**config.mk**
```make
export PLATFORM = asap7
export DESIGN_NAME = dp_wb_lsu
export DESIGN_NICKNAME = d
export VERILOG_FILES = /design/src/rtl/lsu_pkg.sv /design/src/rtl/dp_load_align.sv /design/src/rtl/dp_wb_lsu.sv
export SDC_FILE = /design/constraint.sdc
export NUM_CORES = 1
export LEC_CHECK = 0
export BUFFER_PORTS_ARGS = -buffer_cell BUFx4_ASAP7_75t_R
export CAP_MARGIN = 10
export CORE_MARGIN = 3
export CORE_UTILIZATION = 51
export CORNER = BC
export CTS_CLUSTER_SIZE = 16
export DETAILED_ROUTE_END_ITERATION = 7
export PLACE_DENSITY = 0.82
export RECOVER_POWER = 100
export SYNTH_ARGS = -nofsm -noshare
export SYNTH_HDL_FRONTEND = slang
export SYNTH_SLANG_ARGS = --single-unit
```
**constraint.sdc**
```tcl
# times in ps, capacitances in fF
create_clock -name clk -period 240 [get_ports clk]
set_input_delay 36 -clock clk [delete_from_list [all_inputs] [get_ports clk]]
set_output_delay 36 -clock clk [all_outputs]
set_load 5 [all_outputs]
```
**src/rtl/lsu_pkg.sv**
```systemverilog
// Shared types and helpers for the writeback-stage load/store unit.
//   lsu_state_t   : FSM state encoding
//   SZ_*          : MemSizeW encodings (2'b11 behaves as a word)
//   lsu_gen_be    : byte enables from size and address low bits
//   lsu_rep_wdata : store data replicated across byte lanes
//   lsu_misalign  : alignment check for an access
package lsu_pkg;

  typedef enum logic [1:0] {
    ST_IDLE = 2'b00,
    ST_BUSY = 2'b01,
    ST_DONE = 2'b10
  } lsu_state_t;

  localparam logic [1:0] SZ_BYTE = 2'b00;
  localparam logic [1:0] SZ_HALF = 2'b01;
  localparam logic [1:0] SZ_WORD = 2'b10;

  function automatic logic [3:0] lsu_gen_be(input logic [1:0] size, input logic [1:0] lo);
    case (size)
      SZ_BYTE: lsu_gen_be = 4'b0001 << lo;
      SZ_HALF: lsu_gen_be = 4'b0011 << lo;
      default: lsu_gen_be = 4'b1111;
    endcase
  endfunction

  function automatic logic [31:0] lsu_rep_wdata(input logic [1:0] size, input logic [31:0] data);
    case (size)
      SZ_BYTE: lsu_rep_wdata = {4{data[7:0]}};
      SZ_HALF: lsu_rep_wdata = {2{data[15:0]}};
      default: lsu_rep_wdata = data;
    endcase
  endfunction

  function automatic logic lsu_misalign(input logic [1:0] size, input logic [1:0] lo);
    case (size)
      SZ_BYTE: lsu_misalign = 1'b0;
      SZ_HALF: lsu_misalign = lo[0];
      default: lsu_misalign = |lo;
    endcase
  endfunction

endpackage

```
**src/rtl/dp_load_align.sv**
```systemverilog
// Combinational load-data alignment and extension.
//   i_rdata    : raw 32-bit word from memory
//   i_addr_lo  : address bits [1:0] of the access
//   i_size     : access size (SZ_*), 2'b11 treated as word
//   i_unsigned : zero-extend instead of sign-extend
//   o_data     : aligned, extended result
module dp_load_align
  import lsu_pkg::*;
(
  input  logic [31:0] i_rdata,
  input  logic [1:0]  i_addr_lo,
  input  logic [1:0]  i_size,
  input  logic        i_unsigned,
  output logic [31:0] o_data
);

  logic [7:0]  w_byte;
  logic [15:0] w_half;

  always_comb begin
    w_byte = i_rdata[7:0];
    case (i_addr_lo)
      2'd0: w_byte = i_rdata[7:0];
      2'd1: w_byte = i_rdata[15:8];
      2'd2: w_byte = i_rdata[23:16];
      2'd3: w_byte = i_rdata[31:24];
      default: w_byte = i_rdata[7:0];
    endcase
    w_half = i_addr_lo[1] ? i_rdata[31:16] : i_rdata[15:0];

    case (i_size)
      SZ_BYTE: o_data = {{24{~i_unsigned & w_byte[7]}}, w_byte};
      SZ_HALF: o_data = {{16{~i_unsigned & w_half[15]}}, w_half};
      default: o_data = i_rdata;
    endcase
  end

endmodule

```
**src/rtl/dp_wb_lsu.sv**
```systemverilog
// Writeback-stage load/store unit: runs one req/ack transaction on the
// data-memory bus per W-stage memory op, stalling W until the bus responds,
// then returns aligned/extended load data for register-file writeback.
//   clk, reset            : clock, synchronous active-low reset
//   MemReadW/MemWriteW    : W instruction is a load / store
//   MemSizeW, MemUnsignedW: access size and load zero-extend
//   FlushW                : hazard-unit flush of the W instruction
//   A3_W, ALUResultW, RD2_W : dest reg, address, store data
//   dmem_*                : external memory bus
//   StallW                : freeze W and upstream
//   LoadValidW/DataW/RdW  : one-cycle load writeback
//   MisalignW             : one-cycle misaligned-access pulse
//
// state | meaning
// IDLE  | waiting for a W-stage memory op
// BUSY  | request on the bus, waiting for dmem_ack
// DONE  | transaction finished, W advances, load writes back
module dp_wb_lsu
  import lsu_pkg::*;
(
  input  logic        clk,
  input  logic        reset,
  input  logic        MemReadW,
  input  logic        MemWriteW,
  input  logic [1:0]  MemSizeW,
  input  logic        MemUnsignedW,
  input  logic        FlushW,
  input  logic [4:0]  A3_W,
  input  logic [31:0] ALUResultW,
  input  logic [31:0] RD2_W,
  input  logic        dmem_ack,
  input  logic [31:0] dmem_rdata,
  output logic        dmem_req,
  output logic        dmem_we,
  output logic [31:0] dmem_addr,
  output logic [3:0]  dmem_be,
  output logic [31:0] dmem_wdata,
  output logic        StallW,
  output logic        LoadValidW,
  output logic [31:0] LoadDataW,
  output logic [4:0]  LoadRdW,
  output logic        MisalignW
);

  lsu_state_t  r_state;
  logic        r_we;
  logic        r_unsigned;
  logic        r_cancel;
  logic [1:0]  r_size;
  logic [1:0]  r_addr_lo;
  logic [31:0] r_addr;
  logic [31:0] r_wdata;
  logic [3:0]  r_be;
  logic [4:0]  r_rd;
  logic [31:0] r_load_data;

  logic        w_idle_op;
  logic        w_misalign;
  logic        w_start;
  logic [31:0] w_align_data;

  // A new op is only considered while not in reset, so nothing starts in
  // the same cycle the FSM is being forced back to IDLE.
  assign w_idle_op  = reset & (r_state == ST_IDLE) & (MemReadW | MemWriteW) & ~FlushW;
  assign w_misalign = lsu_misalign(MemSizeW, ALUResultW[1:0]);
  assign w_start    = w_idle_op & ~w_misalign;

  assign MisalignW  = w_idle_op & w_misalign;
  assign StallW     = w_start | (r_state == ST_BUSY);
  assign dmem_req   = (r_state == ST_BUSY);
  assign dmem_we    = r_we;
  assign dmem_addr  = r_addr;
  assign dmem_be    = r_be;
  assign dmem_wdata = r_wdata;

  // A flush arriving in DONE itself also kills the writeback.
  assign LoadValidW = (r_state == ST_DONE) & ~r_we & ~r_cancel & ~FlushW;
  assign LoadDataW  = r_load_data;
  assign LoadRdW    = r_rd;

  dp_load_align u_align (
    .i_rdata    (dmem_rdata),
    .i_addr_lo  (r_addr_lo),
    .i_size     (r_size),
    .i_unsigned (r_unsigned),
    .o_data     (w_align_data)
  );

  always_ff @(posedge clk) begin
    if (!reset) begin
      r_state     <= ST_IDLE;
      r_we        <= 1'b0;
      r_unsigned  <= 1'b0;
      r_cancel    <= 1'b0;
      r_size      <= 2'b00;
      r_addr_lo   <= 2'b00;
      r_addr      <= 32'h0;
      r_wdata     <= 32'h0;
      r_be        <= 4'h0;
      r_rd        <= 5'h0;
      r_load_data <= 32'h0;
    end else begin
      case (r_state)
        ST_IDLE: begin
          r_cancel <= 1'b0;
          if (w_start) begin
            r_state    <= ST_BUSY;
            r_we       <= MemWriteW;
            r_unsigned <= MemUnsignedW;
            r_size     <= MemSizeW;
            r_addr_lo  <= ALUResultW[1:0];
            r_addr     <= {ALUResultW[31:2], 2'b00};
            r_wdata    <= lsu_rep_wdata(MemSizeW, RD2_W);
            r_be       <= lsu_gen_be(MemSizeW, ALUResultW[1:0]);
            r_rd       <= A3_W;
          end
        end
        ST_BUSY: begin
          // The bus transaction always completes; a flush only marks it dead.
          if (FlushW) r_cancel <= 1'b1;
          if (dmem_ack) begin
            if (!r_we) r_load_data <= w_align_data;
            r_state <= ST_DONE;
          end
        end
        ST_DONE: begin
          r_state <= ST_IDLE;
        end
        default: begin
          r_state <= ST_IDLE;
        end
      endcase
    end
  end

endmodule

```
==> metrics.cfg, run 1 <==
[clock_network]
ctsLongestPathBuffers = 2
clock_latency_ps = 50
tritoncts = done
clkTransAtPathRegs_ps = 23
clock-root-buffer = BUFx4
clkSinkCount = 112
cts_resized = 0
htreeDepth = 3
cts_buffers = 9

[cells_and_area]
multiInputGateArea_um2 = 36.5
antenna_cells = 0
fin_util_pct = 68.5
layout_commonest_cell = BUFx4
num-fill-cells = 817
stdcell_area_um2 = 103
final_layout_size_suffix_gt1_share_pct = 49.4
area_growth_pct = 31.3
layout_common_cells = 226 x BUFx4, 116 x INVx1, 112 x DFFHQNx1
fin_cells = 918
seqCellArea_um2 = 32.7
nets = 933

[global_route]
grt_overflow = 0
grt_pass1_vias = 5966
grtUsageTotal_pct = 8.07
grt_pass1_wl_um = 3410
grt_max_degree = 95

[logic_synthesis]
synthXorXnorAreaFrac_pct = 0
synth_cell_types = 28
yosys-top-cells-area = DFFHQNx1 42%, OA211x2 12%, NAND2x1 11%
synth_compound_area_share_pct = 29.7
synth_comb_area_leader = compound AO/OA/AOI/OAI gates
syn_avg_cell_area_um2 = 0.126
synth_top_cell_area_share_pct = 41.7
synth-adder-area-share_pct = 0
netlist_area_um2 = 78.3
yosysWarnings = 1
synthCells = 620
synth_ff_type = DFFHQNx1
ys_seq_area_share_pct = 41.7
yosysTopAreaCell = DFFHQNx1
synthSimpleGateAreaFrac_pct = 16.9
ys_ff_latch = 112
async_flop_share_pct = 0

[power]
p_leak_uw = 0.0675
power_uw = 1610
vdd_drop_max_uv = 4590
p_per_area_nw_per_um2 = 15700

[detailed_routing]
dr_wl_m3_um = 889
m2_length_um = 799
m4WireLength_um = 358
wl_um = 2340
drtIter0Drc = 190
route.detailed.drc = 0
ant_nets = 0
num_vias = 6349
viasPerCell = 6.92
firstDrtPassIters = 4
post_drt_wl_per_cell_um = 2.55

[critical_path]
worst_setup_path_end_kind = primary output
cp.required_ps = 204
crit_arrival_ps = 196
path_class = register to primary output
worst-path-max-fanout = 3
start_kind = register

[floorplanning]
die_h_um = 18.4
core_area_um2 = 150
die_area_um2 = 338
initial_core_util_pct = 52.1
ioPinCount = 220
die_x_um = 18.4
rows = 45

[sta]
max_freq_ghz = 4.32
tightest_slew_ps = 289
fin_worst_skew_ps = 3.21
fin_setup_tns_ps = 0
slew_headroom_pct = 9.65
setup_viol = 0
min_period_ps = 232
finalMaxSlewViolations = 0
finalHoldViolCount = 0
rsz0062_at_grt = no
period_share_pct = 96.5

[placement]
hpwl_um = 1900
io_buffer_count = 217
placed_cells = 898
globalplace.congestion = 0.587
dpl_cell_area_um2 = 101

[min_path]
hp-class = primary input to register

[run_status]
status = finished, final reports clean

[job]
max_cap_viol_count = 0

## critical path: stages (launching register included)
cell and delay, ps:
DFFHQNx1 42, INVx1 11, OR5x1 38, AO21x2 23, OAI21x1 6, BUFx4 23
## repair_timing
action | in CTS | in global routing
setup buffers | 2 | 1
endpoints found under the setup margin | 1 | 1
hold buffers | 1 | 0
pin swaps | 0 | 1
endpoints found under the hold margin | 1 | 0
## flip-flops by register name, summed over array words and instances (netlist names)
register / cells
r_cancel: 1
dmem_addr: 30
r_state: 2
r_unsigned: 1
dmem_wdata: 32
r_size: 2
LoadDataW: 32
dmem_we: 1
dmem_be: 4
r_addr_lo: 2
LoadRdW: 5
## worst paths after layout
kind,from,end,slack (ps),cells after the start
min,dmem_rdata[31],LoadDataW[31],7,3
min reg2reg,LoadDataW[17],LoadDataW[17],43,1
max,r_state[0],StallW,8,5
max reg2reg,r_state[0],dmem_wdata[0],9,7
## synth_stat cells (4+ instances only)
cell type and instances:
AND2x2 36, AND3x1 6, AO21x1 41, AO221x1 11
AO222x2 4, AO22x1 8, AOI221x1 16, BUFx2 27
BUFx3 7, BUFx4f 6, DFFHQNx1 112, INVx1 116
NAND2x1 96, OA211x2 80, OA21x2 32, OR2x2 4
## area by class of cell
type	instances	area share [%]
Tie cell	2	0.0850
Timing Repair Buffer	235	23.2
Inverter	117	5.00
Tap cell	90	2.55
Clock buffer	12	1.55
Clock inverter	4	0.383
Multi-Input combinational cell	346	35.5
Sequential cell	112	31.8
## stage by stage
stage,hold WS (ps),setup slack [ps]
after floorplan,36.0,35.4
after global placement,42.0,21.1
final,7.49,8.47
after detailed placement,42.2,17.9
after CTS,5.40,5.28
after global routing,3.91,1.31
## metal layers
layer / part of all wire (%) / track usage [%] / vias to the layer above
M7: 0 / 0 / -
M6: 0 / 0 / 0
M5: 13 / 6.46 / 0
M4: 15 / 5.84 / 159
M3: 38 / 12.8 / 447
M2: 34 / 15.5 / 3270
M1: - / - / 2473
## power by group
part | switching (uW) | internal (uW) | total [uW] | leakage, uW
combinational | 192 | 216 | 407 | 0.0475
sequential | 26.0 | 754 | 780 | 0.0184
clock | 247 | 179 | 427 | 0.00163
## cell families (layout without fill, tap and decap cells)
kind of cell	count (synthesis)	in the layout
other	1	2
DFF	112	112
and+or+nand+nor	150	150
AOI/OAI and AO/OA	196	196
buffers and inverters	161	368
(Power assumes the default switching activity.)
==> run 2, diff against run 1 <==
Settings changed: CORE_UTILIZATION 51 to 53, CTS_BUF_LIST set to BUFx4_ASAP7_75t_R, PLACE_DENSITY 0.82 to 0.84, RECOVER_POWER 100 to not set.
==> metrics.cfg, run 2 (synthesis gave the netlist of run 1 again) <==
[run_status]
status = finished, final reports clean

[min_path]
whs_path_depth = 3  ; unchanged
holdCritStartpoint = dmem_rdata[24]
hp-class = primary input to register
min_to = LoadDataW[24]

[cells_and_area]
final_layout_size_suffix_gt1_share_pct = 49.5  ; +0.12 points
stdcell_area_um2 = 103  ; about the same
layout_common_cells = 226 x BUFx4, 116 x INVx1, 112 x DFFHQNx1
area_growth_pct = 31.2  ; about the same
antenna_cells = 0  ; unchanged
nets = 935  ; +0.21%
layout_commonest_cell = BUFx4
num-fill-cells = 752  ; -8.0%

[clock_network]
tritoncts = done
htreeDepth = 3  ; unchanged
clock-root-buffer = BUFx4
ctsLongestPathBuffers = 2  ; unchanged
clkTransAtPathRegs_ps = 25  ; +2 ps
clkSinkCount = 112  ; unchanged
clock_latency_ps = 51  ; about the same
cts_resized = 0  ; unchanged
cts_buffers = 9  ; unchanged

[floorplanning]
ioPinCount = 220  ; unchanged
die_x_um = 18.2  ; -1.3%
core_area_um2 = 144  ; -4.4%
initial_core_util_pct = 54.5  ; +2.4 points
rows = 44  ; -2.2%
die_area_um2 = 330  ; -2.5%
die_h_um = 18.2  ; -1.3%

[global_route]
grt_overflow = 0  ; unchanged
grt_max_degree = 95  ; unchanged
grt_pass1_wl_um = 3340  ; -2.2%
grt_pass1_vias = 5910  ; -0.94%
grtUsageTotal_pct = 8.18  ; +0.11 points

[sta]
finalMaxSlewViolations = 0  ; unchanged
period_share_pct = 97.2  ; +0.68 points
max_freq_ghz = 4.29  ; -0.70%
min_period_ps = 233  ; +1.63 ps
tightest_slew_ps = 164  ; -125 ps
slew_headroom_pct = 48.7  ; +39 points
finalHoldViolCount = 0  ; unchanged
worst_slack_ps = 6.83  ; -1.63 ps
setup_viol = 0  ; unchanged
rsz0062_at_grt = no
fin_worst_skew_ps = 3.76  ; +0.549 ps
fin_setup_tns_ps = 0  ; unchanged

[power]
vdd_drop_max_uv = 4250  ; -7.4%
seqPwrFrac_pct = 50.8  ; +2.5 points
p_sw_uw = 459  ; -1.2%
p_per_area_nw_per_um2 = 15000  ; -4.7%
clock_power_share_pct = 22.7  ; -3.7 points
p_int_uw = 1080  ; -6.2%
switching_share_pct = 29.9  ; +1.1 points
p_leak_uw = 0.0674  ; -0.14%
pwr-share-comb_pct = 26.5  ; +1.3 points

[placement]
hpwl_um = 1890  ; -0.47%
pre_cts_ws_ps = 13.6  ; -4.27 ps
io_buffer_count = 217  ; unchanged
globalplace.congestion = 0.587  ; about the same
dpl_cell_area_um2 = 101  ; +0.20%

[critical_path]
cp.required_ps = 204  ; about the same
crit_arrival_ps = 197  ; +2 ps
timing.rr.end = dmem_wdata[14]
worst-path-max-fanout = 3  ; unchanged
path_class = register to primary output
r2r_cells = 7  ; unchanged
start_kind = register
worst_setup_path_end_kind = primary output
r2r-start = r_state[0]
r2r_slack_ps = 15  ; +6 ps

[detailed_routing]
num_vias = 6268  ; -1.3%
route.detailed.drc = 0  ; unchanged
viasPerCell = 6.83  ; -1.3%
ant_nets = 0  ; unchanged
firstDrtPassIters = 4  ; unchanged
post_drt_wl_per_cell_um = 2.51  ; -1.5%
drtIter0Drc = 185  ; -2.6%
wl_um = 2310  ; -1.5%

[job]
max_cap_viol_count = 0  ; unchanged

## run 2: cell count changes in the layout (fill, tap and decap cells not counted), moves of 2 or more
cell,previous run,this run
INVx4,0,2
BUFx4f,2,0
BUFx3,6,15
INVx5,2,0
BUFx2,8,1
INVx2,0,2
## run 2: worst max-delay path by stage
stage | from | endpoint | slack [ps] | depth (start not counted)
6_report | r_state[0] | StallW | 7 | 5
2_1_floorplan | r_state[0] | StallW | 35 | 6
3_3_place_gp | MemWriteW | dmem_wdata[17] | 18 | 7
3_5_place_dp | MemWriteW | dmem_wdata[17] | 14 | 7
4_1_cts | r_state[0] | StallW | 5 | 5
5_1_grt | r_state[0] | StallW | 0.4 | 5
## run 2: power by group through the flow
| stage | registers [uW] | clock network [uW] | logic (uW) |
|---|---|---|---|
| floorplan | 805 | 0 | 258 |
| global placement | 809 | 0 | 403 |
| CTS | 781 | 354 | 408 |
| detailed placement | 809 | 0 | 407 |
| global route | 783 | 373 | 423 |
| finish | 781 | 349 | 407 |
## run 2: what timing repair did
item	4_1_cts	5_1_grt
pin swaps	0	1
hold buffers	0	1
cloned	0	0
setup endpoints to repair	1	1
endpoints found under the hold margin	0	1
setup buffers	1	1
## run 2: layer usage
layer / global-route usage, % / wire length (um)
M7: 0 / 0
M4: 6.15 / 396
M6: 0 / 0
M5: 5.59 / 254
M2: 16.1 / 785
M3: 13.1 / 871
## run 2: area by class of cell
type                            count  area (um2)  area share, %
Inverter                          117        5.15           5.01
Multi-Input combinational cell    346        36.5           35.5
Timing Repair Buffer              237        24.1           23.5
Sequential cell                   112        32.7           31.8
Clock inverter                      7       0.758          0.738
Clock buffer                        9       0.919          0.894
Tap cell                           88        2.57           2.50
Tie cell                            2      0.0875         0.0851
## run 2: critical path, stage by stage (launching register included)
cell and delay (ps):
DFFHQNx1 42, INVx1 11, OR5x1 40, AO21x2 24, OAI21x1 6, BUFx4 22
## run 2: per-stage QoR
step / utilization, % / hold slack, ps / total power (uW) / std cells
after detailed placement: 70.2 / 41.9 / 1220 / 899
after CTS: 71.4 / 0.132 / 1540 / 916
after global routing: 71.5 / 2.58 / 1580 / 918
after floorplan: - / 36.0 / 1060 / 621
after global placement: 70.2 / 42.3 / 1210 / 899
final: 71.5 / 6.05 / 1540 / 918
==> run 3, diff against run 2 <==
Settings changed: REMOVE_ABC_BUFFERS set to 1.
Clock period 240 ps to 230 ps, I/O delays scaled along.
==> metrics.cfg, run 3 (synthesis gave the netlist of run 1 again) <==
[run_status]
status = finished, final reports clean

[sta]
slew_headroom_pct = 50.6  ; +1.9 points
setup_viol = 0  ; unchanged
period_share_pct = 96.0
fin_hold_ws_ps = 4.68  ; -1.37 ps
tightest_slew_ps = 158  ; -6.04 ps
worst_slack_ps = 9.13  ; +2.30 ps
fin_worst_skew_ps = 3.32  ; -0.436 ps
max_freq_ghz = 4.53
min_period_ps = 221
finalMaxSlewViolations = 0  ; unchanged
finalHoldViolCount = 0  ; unchanged
rsz0062_at_grt = no

[min_path]
whs_path_depth = 3  ; unchanged
holdCritStartpoint = dmem_rdata[21]
min_to = LoadDataW[21]
hp-class = primary input to register

[critical_path]
r2r-start = r_state[0]
crit_arrival_ps = 186  ; -11 ps
worst_setup_path_end_kind = primary output
timing.rr.end = dmem_addr[31]
path_class = register to primary output
start_kind = register
cp.required_ps = 196  ; -8 ps
r2r_cells = 7  ; unchanged
worst-path-max-fanout = 3  ; unchanged
r2r_slack_ps = 23  ; +8 ps

[cells_and_area]
layout_common_cells = 229 x BUFx4, 116 x INVx1, 112 x DFFHQNx1
fin_cells = 924  ; +0.65%
final_layout_size_suffix_gt1_share_pct = 49.9  ; +0.36 points
fin_util_pct = 71.8  ; +0.24 points
num-fill-cells = 729  ; -3.1%
layout_commonest_cell = BUFx4
antenna_cells = 0  ; unchanged
nets = 941  ; +0.64%
area_growth_pct = 31.6

[global_route]
grt_max_degree = 95  ; unchanged
grtUsageTotal_pct = 8.27  ; +0.086 points
grt_pass1_wl_um = 3400  ; +2.0%
grt_overflow = 0  ; unchanged
grt_pass1_vias = 6093  ; +3.1%

[floorplanning]
ioPinCount = 220  ; unchanged
die_x_um = 18.2  ; unchanged
rows = 44  ; unchanged
die_h_um = 18.2  ; unchanged
initial_core_util_pct = 54.5  ; unchanged
die_area_um2 = 330  ; unchanged
core_area_um2 = 144  ; unchanged

[power]
seqPwrFrac_pct = 50.4  ; -0.4 points
p_leak_uw = 0.0681  ; +1.1%
p_per_area_nw_per_um2 = 15700  ; +4.8%
pwr-share-comb_pct = 26.4  ; about the same
vdd_drop_max_uv = 6380  ; +50%
clock_power_share_pct = 23.1  ; +0.4 points
switching_share_pct = 29.0  ; -0.85 points
p_int_uw = 1150  ; +6.4%
power_uw = 1620  ; +5.2%
p_sw_uw = 469  ; +2.2%

[detailed_routing]
num_vias = 6271  ; +0.048%
wl_um = 2340  ; +1.3%
viasPerCell = 6.79  ; -0.60%
route.detailed.drc = 0  ; unchanged
ant_nets = 0  ; unchanged
post_drt_wl_per_cell_um = 2.53  ; +0.60%
firstDrtPassIters = 4  ; unchanged
drtIter0Drc = 104  ; -44%

[placement]
globalplace.congestion = 0.561  ; -4.4%
pre_cts_ws_ps = 12.9  ; -0.719 ps
io_buffer_count = 217  ; unchanged
hpwl_um = 1920  ; +1.1%
placed_cells = 906  ; +0.78%

[clock_network]
htreeDepth = 3  ; unchanged
clock_latency_ps = 50  ; about the same
clkSinkCount = 112  ; unchanged
clock-root-buffer = BUFx4
clkTransAtPathRegs_ps = 23  ; -2 ps
ctsLongestPathBuffers = 2  ; unchanged
cts_buffers = 9  ; unchanged
tritoncts = done

[job]
max_cap_viol_count = 0  ; unchanged

==> run 3: power by group through the flow <==
stage          combinational [uW]  sequential (uW)  clock [uW]
2_1_floorplan                 280              842           0
3_3_place_gp                  422              844           0
3_5_place_dp                  427              844           0
4_1_cts                       430              814         375
5_1_grt                       444              817         392
6_report                      427              815         374
==> run 3: routing by layer <==
layer  global-route usage, %  routed length [um]  vias up
M6                         0                   0        0
M4                      7.34                 440      126
M5                      3.94                 196        0
M7                         0                   0        -
M1                         -                   -     2489
M2                      15.4                 779     3218
M3                      14.4                 920      438
==> run 3: worst max path at each step <==
stage / startpoint / endpoint / depth (start not counted)
after detailed placement: MemWriteW / dmem_addr[9] / 7
after CTS: r_state[0] / StallW / 5
after global routing: r_state[0] / StallW / 5
after floorplan: reset / StallW / 4
final: r_state[0] / StallW / 5
after global placement: MemWriteW / dmem_addr[17] / 7
==> run 3: cell type report <==
type | instances | area [um2] | area share [%]
multi-input cells | 346 | 36.5 | 35.4
flip-flops and latches | 112 | 32.7 | 31.7
repair buffers | 243 | 24.6 | 23.9
inverters | 117 | 5.15 | 4.99
well taps | 88 | 2.57 | 2.49
clock buffers | 12 | 1.22 | 1.19
clock inverters | 4 | 0.277 | 0.269
tie cells | 2 | 0.0875 | 0.0848
==> run 3: critical path, stage by stage (launching register included) <==
cell	delay, ps
DFFHQNx1	42
INVx1	11
OR5x1	33
AO21x2	22
OAI21x1	6
BUFx4	22
==> run 3: what timing repair did <==
item	in CTS	in global routing
hold endpoints to repair	1	0
setup buffers	1	0
gates resized for setup	0	0
hold buffers	1	0
endpoints found under the setup margin	1	0
==> run 3: metrics by stage <==
step	setup TNS [ps]	area (um2)
6_report	0	103
5_1_grt	0	103
3_5_place_dp	0	101
2_1_floorplan	-23239	74.4
4_1_cts	0	103
3_3_place_gp	0	101
